**src/rtl/rf_pkg.sv**
```systemverilog
// rtl/rf_pkg.sv - shared types and constants for the 3-read/1-write register-file controller
// Contents: rf_addr_t, RF_DEPTH, RF_ZERO_REG, rf_state_e.
package rf_pkg;

  localparam int RF_DEPTH = 32;

  typedef logic [4:0] rf_addr_t;

  localparam rf_addr_t RF_ZERO_REG = 5'd0;

  typedef enum logic {
    RF_INIT = 1'b0,
    RF_RUN  = 1'b1
  } rf_state_e;

endpackage

```
**src/rtl/rf_read_lane.sv**
```systemverilog
// rtl/rf_read_lane.sv - one read port: address/hit capture and zero/bypass/RAM output select
// Ports:
//   clk, rst        clock, synchronous active-high reset
//   r_addr_i        read address issued in cycle t
//   init_i          controller is in the clear sweep during cycle t
//   we_eff_i        effective (gated) write enable in cycle t
//   w_addr_i        write address in cycle t
//   byp_data_i      shared registered copy of the cycle-t write data
//   ram_dout_i      RAM read data for this port, valid in cycle t+1
//   r_data_o        read result in cycle t+1
module rf_read_lane
  import rf_pkg::*;
#(
  parameter int WIDTH = 32
) (
  input  logic             clk,
  input  logic             rst,
  input  rf_addr_t         r_addr_i,
  input  logic             init_i,
  input  logic             we_eff_i,
  input  rf_addr_t         w_addr_i,
  input  logic [WIDTH-1:0] byp_data_i,
  input  logic [WIDTH-1:0] ram_dout_i,
  output logic [WIDTH-1:0] r_data_o
);

  rf_addr_t addr_q;
  logic     hit_q;
  logic     hit_d;
  logic     init_q;

  // The RAM returns old data when read and written in the same cycle, so
  // remember that the write targeted this address and substitute it later.
  assign hit_d = we_eff_i && (w_addr_i == r_addr_i);

  always_ff @(posedge clk) begin
    if (rst) begin
      addr_q <= RF_ZERO_REG;
      hit_q  <= 1'b0;
      // Treated as "still sweeping" so the output reads zero under reset.
      init_q <= 1'b1;
    end else begin
      addr_q <= r_addr_i;
      hit_q  <= hit_d;
      init_q <= init_i;
    end
  end

  always_comb begin
    r_data_o = ram_dout_i;
    if (init_q || (addr_q == RF_ZERO_REG)) begin
      r_data_o = '0;
    end else if (hit_q) begin
      r_data_o = byp_data_i;
    end
  end

endmodule

```
**src/rtl/rf_ctrl_3r1w.sv**
```systemverilog
// rtl/rf_ctrl_3r1w.sv - register-file controller: clear sweep, r0 protection, write forwarding
// Ports:
//   clk, rst                   clock, synchronous active-high reset
//   r_addr0..2 / r_data0..2    read ports, 1-cycle latency
//   w_en, w_addr, w_data       writeback port
//   ready                      high once every entry has been cleared
//   ram_addr0..2, ram_dout0..2 RAM read side (RAM registers its output)
//   ram_addrw, ram_din, ram_wea RAM write side, combinational
module rf_ctrl_3r1w
  import rf_pkg::*;
#(
  parameter int WIDTH = 32,
  parameter int DEPTH = RF_DEPTH
) (
  input  logic             clk,
  input  logic             rst,
  input  rf_addr_t         r_addr0,
  input  rf_addr_t         r_addr1,
  input  rf_addr_t         r_addr2,
  output logic [WIDTH-1:0] r_data0,
  output logic [WIDTH-1:0] r_data1,
  output logic [WIDTH-1:0] r_data2,
  input  logic             w_en,
  input  rf_addr_t         w_addr,
  input  logic [WIDTH-1:0] w_data,
  output logic             ready,
  output rf_addr_t         ram_addr0,
  output rf_addr_t         ram_addr1,
  output rf_addr_t         ram_addr2,
  output rf_addr_t         ram_addrw,
  output logic [WIDTH-1:0] ram_din,
  output logic             ram_wea,
  input  logic [WIDTH-1:0] ram_dout0,
  input  logic [WIDTH-1:0] ram_dout1,
  input  logic [WIDTH-1:0] ram_dout2
);

  localparam rf_addr_t LAST_IDX = rf_addr_t'(DEPTH - 1);

  rf_state_e        state_q;
  rf_addr_t         clr_cnt_q;
  logic             ready_q;
  logic [WIDTH-1:0] byp_data_q;

  logic in_init;
  logic we_eff;

  assign in_init = (state_q == RF_INIT);
  // Writes are dropped during the sweep and never reach r0.
  assign we_eff  = !rst && (state_q == RF_RUN) && w_en && (w_addr != RF_ZERO_REG);

  always_ff @(posedge clk) begin
    if (rst) begin
      state_q    <= RF_INIT;
      clr_cnt_q  <= RF_ZERO_REG;
      ready_q    <= 1'b0;
      byp_data_q <= '0;
    end else begin
      byp_data_q <= w_data;
      case (state_q)
        RF_INIT: begin
          clr_cnt_q <= clr_cnt_q + 5'd1;
          if (clr_cnt_q == LAST_IDX) begin
            state_q <= RF_RUN;
            ready_q <= 1'b1;
          end
        end
        RF_RUN: begin
          state_q <= RF_RUN;
        end
        default: begin
          state_q <= RF_INIT;
        end
      endcase
    end
  end

  assign ready     = ready_q;
  assign ram_addr0 = r_addr0;
  assign ram_addr1 = r_addr1;
  assign ram_addr2 = r_addr2;
  assign ram_wea   = (!rst && in_init) || we_eff;
  assign ram_addrw = in_init ? clr_cnt_q : w_addr;
  assign ram_din   = in_init ? '0 : w_data;

  rf_read_lane #(.WIDTH(WIDTH)) u_lane0 (
    .clk        (clk),
    .rst        (rst),
    .r_addr_i   (r_addr0),
    .init_i     (in_init),
    .we_eff_i   (we_eff),
    .w_addr_i   (w_addr),
    .byp_data_i (byp_data_q),
    .ram_dout_i (ram_dout0),
    .r_data_o   (r_data0)
  );

  rf_read_lane #(.WIDTH(WIDTH)) u_lane1 (
    .clk        (clk),
    .rst        (rst),
    .r_addr_i   (r_addr1),
    .init_i     (in_init),
    .we_eff_i   (we_eff),
    .w_addr_i   (w_addr),
    .byp_data_i (byp_data_q),
    .ram_dout_i (ram_dout1),
    .r_data_o   (r_data1)
  );

  rf_read_lane #(.WIDTH(WIDTH)) u_lane2 (
    .clk        (clk),
    .rst        (rst),
    .r_addr_i   (r_addr2),
    .init_i     (in_init),
    .we_eff_i   (we_eff),
    .w_addr_i   (w_addr),
    .byp_data_i (byp_data_q),
    .ram_dout_i (ram_dout2),
    .r_data_o   (r_data2)
  );

endmodule

```
**config.mk**
```make
export PLATFORM = asap7
export DESIGN_NAME = rf_ctrl_3r1w
export DESIGN_NICKNAME = d
export VERILOG_FILES = /design/src/rtl/rf_pkg.sv /design/src/rtl/rf_read_lane.sv /design/src/rtl/rf_ctrl_3r1w.sv
export SDC_FILE = /design/constraint.sdc
export NUM_CORES = 1
export LEC_CHECK = 0
export ABC_AREA = 1
export BUFFER_PORTS_ARGS = -buffer_cell BUFx2_ASAP7_75t_R
export CAP_MARGIN = 40
export CORE_MARGIN = 1
export CORE_UTILIZATION = 43
export CORNER = BC
export DETAILED_ROUTE_END_ITERATION = 8
export PLACE_DENSITY_LB_ADDON = 0.25
export SETUP_SLACK_MARGIN = 5.0
export SLEW_MARGIN = 20
export SYNTH_ARGS = -nofsm -noshare
export SYNTH_HDL_FRONTEND = slang
export SYNTH_SLANG_ARGS = --single-unit
```
**constraint.sdc**
```tcl
# times in ps, capacitances in fF
create_clock -name clk -period 170 [get_ports clk]
set_clock_uncertainty 15 [all_clocks]
set_input_delay 51 -clock clk [delete_from_list [all_inputs] [get_ports clk]]
set_output_delay 51 -clock clk [all_outputs]
set_load 1 [all_outputs]
```
==> results.yml, run 1 <==
outcome:
  outcome: "finished with violations"
  violations: "setup timing"
timing:
  rsz0062_at_grt: "yes"
  setup_viol: 135
  fin_ws_ps: -83.12
  finalHoldViolCount: 0
  slew_viol_final: 0
  tightest_slew_ps: 67.55
  finalCriticalPeriod_ps: 253.1
  fmax_mhz: 3951
  period_share: 1.489
  slew_headroom: 0.7889
routing:
  viasPerCell: 5.962
  firstDrtPassIters: 3
  num_vias: 6135
  drt_iter0_drc: 136
  drc: 0
  routedWlPerCell_um: 1.943
  ant_nets: 0
  routed_wl_mm: 1.999
worst_setup_path:
  cp_max_fo: 20
  arrival_ps: 187
  r2r-start: "state_q$_SDFF_PP0_"
  cp-start-kind: "flop"
  worst-path-buf-inv: 2
  worstPathRequired_ps: 104
  worstPathCellList: "BUFx6f, NAND2x1, OA21x2, NOR2x2, BUFx2"
  critical_path_class: "reg -> out"
  crit_slowest_cell: "DFFHQNx2"
  cpLargestDelayFamily: "flip-flops"
  cp-end-kind: "primary output"
  critPathLaunch: "u_lane0.hit_q$_SDFF_PP0_"
  crit_path_max_incr_delay_ps: 54
die:
  core_um2: 156.3
  die_area_um2: 213.7
  start_util: 0.4380
  placementRows: 46
  die_h_um: 14.62
  die_w_um: 14.62
  io_pins: 301
worst_hold_path:
  hold_path.class: "in -> reg"
  min-delay-start: "w_data[22]"
pwr:
  p_leak_nw: 75.98
  vdd_ir_drop_max_v: 0.006995
  cellPowerDensity_nw_per_um2: 12970
synthesis:
  ys_ff_latch: 58
  syn_inst: 620
  syn_avg_cell_area_um2: 0.1104
  syn-num-nets: 771
  ys_types: 27
  synth_seq_area_share: 0.2471
  ys_warn_count: 1
  syn_area_um2: 68.45
clock_network:
  clock_sinks: 58
  worstSkewPairLatency_ps: 45
  cts_tree: "built"
  clockBufferDepth: 2
  root_buffer: "BUFx4"
  cts_buffers: 9
  cts_max_level: 3
  clkSlewWorstSetupHoldPaths_ps: 15
place:
  port_buffers: 300
  hpwl_mm: 1.689
  gp_routability_congestion: 0.5878
  place_area_um2: 97.20
run:
  cap_violations: 0
cells_and_area:
  stdcell_area_um2: 105.8
  final_layout_size_suffix_gt1_frac: 0.6713
  fillers: 820
  nets: 1083
  syn2layout_area_growth_pct: 54.61
  num_antenna_cells: 0
  utilization: 0.6773
global_route:
  grt_pass1_vias: 6306
  grt_max_degree: 28
  grt_pass1_wl_mm: 3.046
  grt_usage: 0.1127
  grt-ovfl-total: 0
[layout make-up]
| cell class | instances | area (µm²) | area share |
|---|---|---|---|
| Multi-Input combinational cell | 448 | 49.60 | 0.4687 |
| Timing Repair Buffer | 363 | 32.11 | 0.3033 |
| Sequential cell | 58 | 16.97 | 0.1604 |
| Tap cell | 92 | 2.683 | 0.02535 |
| Inverter | 52 | 2.406 | 0.02273 |
| Clock buffer | 16 | 2.070 | 0.01956 |
[flip-flops by register name, indices dropped and copies added, names as in the netlist]
name and cells:
byp_data_q 32, clr_cnt_q 5, ready 1, state_q 1
u_lane0.addr_q 5, u_lane0.hit_q 1, u_lane1.addr_q 5, u_lane1.hit_q 1
u_lane1.init_q 1, u_lane2.addr_q 5, u_lane2.hit_q 1
[per-layer routing]
layer,global-route usage,vias to the layer above,wire length [µm]
M4,0.04709,165,243
M3,0.2210,404,936
M7,0,-,0
M2,0.2295,3055,653
M5,0.05411,0,166
M1,-,2511,-
M6,0,0,0
[report_power, final]
group	leakage (nW)	internal [mW]	switching, mW	total, mW
sequential	9.44	0.530	0.0184	0.548
combinational	64.8	0.172	0.161	0.334
clock	1.73	0.305	0.185	0.490
total	76.0	1.01	0.365	1.37
[stage by stage]
step | hold WS (ps) | TNS (ps) | total power [mW] | worst slack [ps] | cells
floorplan | 23.89 | -807.8 | 0.7722 | -14.28 | 620
global placement | 25.33 | -2833 | 0.8815 | -30.90 | 1003
finish | 5.478 | -9704 | 1.373 | -83.12 | 1029
global route | 2.799 | -10701 | 1.407 | -88.88 | 1029
detailed placement | 25.90 | -2916 | 0.8859 | -31.35 | 1003
CTS | 4.270 | -9689 | 1.376 | -80.54 | 1025
[worst paths after layout]
path,to,slack [ps],cells after the start
max,r_data0[17],-83,5
min reg2reg,clr_cnt_q[4]$_SDFFE_PP0N_,30,1
max reg2reg,clr_cnt_q[3]$_SDFFE_PP0N_,2,7
min,byp_data_q[22]$_SDFF_PP0_,5,3
[cells in the final DEF, fill, tap and decap left out, types with 2 or more instances in the layout]
cell type and n:
NAND2x1 118, NAND2x2 2, BUFx12f 12, AND2x2 5
XOR2x2 5, BUFx4 9, OA21x2 97, NOR2x1 55
BUFx6f 22, AO21x2 3, AO21x1 7, BUFx2 243
NOR2x2 129, DFFHQNx1 54, INVx1 49, AOI21x1 4
BUFx12 4, NOR3x1 3, AND4x1 3, OAI21x1 9
DFFHQNx2 4, AND3x1 2, BUFx3 87, AOI22x1 2
[worst register-to-register path, delay by kind of cell (launching register included)]
| kind | cells | stage delay [ps] |
|---|---|---|
| AND/OR/NAND/NOR | 4 | 43 |
| AO/OA/AOI/OAI | 1 | 11 |
| flip-flops | 1 | 55 |
| buffers and inverters | 2 | 37 |
[cells in the mapped netlist (all sizes together)]
library cell	count	area, µm²
NAND2	120	10.56
NOR3	3	0.4811
OR3	1	0.08748
OAI21	9	1.050
OA21	97	9.900
NOR2	184	16.68
NAND3	1	0.1604
AO21	10	0.8748
AND2	5	0.4374
XOR2	5	0.8019
INV	52	2.362
BUF	62	6.619
AND3	3	0.3791
DFFHQN	58	16.91
AOI22	2	0.2916
AOI21	4	0.4666
OR2	1	0.08748
AND4	3	0.3062
[cell families (layout without fill, tap and decap cells)]
family | count (synthesis) | in the layout | synth area share
xor+xnor | 5 | 5 | 0.01171
flops | 58 | 58 | 0.2471
compound gates | 122 | 122 | 0.1838
buf+inv | 114 | 431 | 0.1312
simple gates | 321 | 321 | 0.4262
[timing repair]
action                                  CTS  global route
endpoints found under the setup margin  138           138
pin swaps                                25             5
resized for setup                        97            46
gates cloned                              1             1
hold buffers                              0             0
setup buffers                             6             4
endpoints found under the hold margin     0             0
(Power assumes the default switching activity.)
==> run 2: changes to the inputs <==
--- a/config.mk
+++ b/config.mk
@@ -11,9 +11,11 @@
 export CORE_MARGIN = 1
 export CORE_UTILIZATION = 43
 export CORNER = BC
+export CTS_BUF_LIST = BUFx4_ASAP7_75t_R
 export DETAILED_ROUTE_END_ITERATION = 8
 export PLACE_DENSITY_LB_ADDON = 0.25
 export SETUP_SLACK_MARGIN = 5.0
+export SKIP_CTS_REPAIR_TIMING = 1
 export SLEW_MARGIN = 20
 export SYNTH_ARGS = -nofsm -noshare
 export SYNTH_HDL_FRONTEND = slang
==> run 2 against run 1 <==
Compared with the run above: critical endpoint is now r_data1[5]; critical path depth did not move; utilization rose by 0.79 points; hold slack lost 1.7 ps; the flow still finishes with violations (setup timing); final area increased by 1.2%; global-route usage decreased by 0.38 points; sequential share of layout area shrank 0.19 points; sequential power about the same; worst setup slack improved by 3.2 ps.
==> results.yml, run 2 (synthesis gave the netlist of run 1 again) <==
outcome:
  outcome: "finished with violations"
  violations: "setup timing"
place:
  place_area_um2: 97.20
  gp_routability_congestion: 0.5878
  port_buffers: 300
  dp.cells: 1003
  dp_slack_ps: -31.35
  hpwl_mm: 1.689
worst_setup_path:
  cp-start-kind: "flop"
  critical_path_class: "reg -> out"
  cp-end-kind: "primary output"
  cp_max_fo: 24
  arrival_ps: 184
  worstPathRequired_ps: 104
pwr:
  combPwrFrac: 0.271
  p_leak_nw: 78.53
  swShare: 0.2943
  intPower_uw: 879.3
  cellPowerDensity_nw_per_um2: 11640
  vdd_ir_drop_max_v: 0.005289
  power_frac_seq: 0.440
  pwr-share-clk: 0.289
  netSwitchingPower_uw: 366.7
cells_and_area:
  final_cell_mix: "223 x BUFx2, 129 x NOR2x2, 107 x NAND2x1"
  syn2layout_area_growth_pct: 56.42
  largest_reg_flops: 32
  nets: 1089
  num_antenna_cells: 0
  final_common_cell: "BUFx2"
  final_layout_size_suffix_gt1_frac: 0.6850
  stdcell_count: 1035
  stdcell_area_um2: 107.1
  fillers: 825
  regMostFlops: "byp_data_q"
  utilization: 0.6852
clock_network:
  clockBufferDepth: 2
  root_buffer: "BUFx4"
  cts_buffers: 9
  worstSkewPairLatency_ps: 45
  clkSlewWorstSetupHoldPaths_ps: 14
  cts_tree: "built"
  clock_sinks: 58
  cts_max_level: 3
timing:
  finalHoldViolCount: 0
  fin_ws_ps: -79.90
  final.setup.tns_ps: -9644
  fmax_mhz: 4002
  finalCriticalPeriod_ps: 249.9
  rsz0062_at_grt: "yes"
  tightest_slew_ps: 73.06
  slew_headroom: 0.7717
  setup_viol: 135
  slew_viol_final: 0
  period_share: 1.470
routing:
  num_vias: 6223
  ant_nets: 0
  drt_iter0_drc: 119
  highest_layer: "M5"
  wl_m4_um: 224
  wl_m2_um: 675
  routed_wl_mm: 2.018
  viasPerCell: 6.013
  routedWlPerCell_um: 1.950
  dr_wl_m3_um: 951
  firstDrtPassIters: 4
  drc: 0
global_route:
  grt-ovfl-total: 0
  grt_max_degree: 28
  grt_pass1_vias: 6197
  grt_pass1_wl_mm: 2.959
  grt_usage: 0.1089
die:
  die_area_um2: 213.7
  die_w_um: 14.62
  die_h_um: 14.62
  placementRows: 46
  start_util: 0.4380
  io_pins: 301
  core_um2: 156.3
run:
  cap_violations: 0
worst_hold_path:
  hold_path.class: "in -> reg"
[run 2: critical path: stages, from the launching register on]
cell	delay, ps
DFFHQNx2	50
BUFx6f	24
NAND2x1	15
OA21x2	20
NOR2x2	8
BUFx2	14
[run 2: cell type report]
cell class | count | area [µm²] | area share
inverters | 52 | 2.406 | 0.02247
flip-flops and latches | 58 | 16.97 | 0.1585
clock buffers | 12 | 1.225 | 0.01144
repair buffers | 369 | 33.32 | 0.3111
well taps | 92 | 2.683 | 0.02505
clock inverters | 4 | 0.2333 | 0.002179
multi-input cells | 448 | 50.24 | 0.4692
[run 2: power groups by stage]
stage | Clock (mW) | Combinational (mW) | Sequential, mW
5_1_grt | 0.378 | 0.352 | 0.550
3_5_place_dp | 0 | 0.322 | 0.564
4_1_cts | 0.363 | 0.323 | 0.548
3_3_place_gp | 0 | 0.318 | 0.563
2_1_floorplan | 0 | 0.212 | 0.560
6_report | 0.360 | 0.338 | 0.548
[run 2: worst paths after layout]
check	start	end	slack, ps	cells past startpoint
worst max-delay path	u_lane1.hit_q$_SDFF_PP0_	r_data1[5]	-80	5
worst max register to register	state_q$_SDFF_PP0_	clr_cnt_q[3]$_SDFFE_PP0N_	4	7
worst min-delay path	w_data[1]	byp_data_q[1]$_SDFF_PP0_	4	3
worst min register to register	clr_cnt_q[4]$_SDFFE_PP0N_	clr_cnt_q[4]$_SDFFE_PP0N_	29	1
[run 2: layer usage]
metal	vias to the layer above	track usage
M7	-	0
M6	0	0
M5	0	0.05663
M4	168	0.03983
M3	407	0.2108
M2	3125	0.2262
M1	2523	-
[run 2: through the flow]
step / hold slack [ps] / total power [mW]
5_1_grt: 2.102 / 1.279
2_1_floorplan: 23.89 / 0.7722
6_report: 3.808 / 1.246
3_3_place_gp: 25.33 / 0.8815
4_1_cts: 1.783 / 1.234
3_5_place_dp: 25.90 / 0.8859
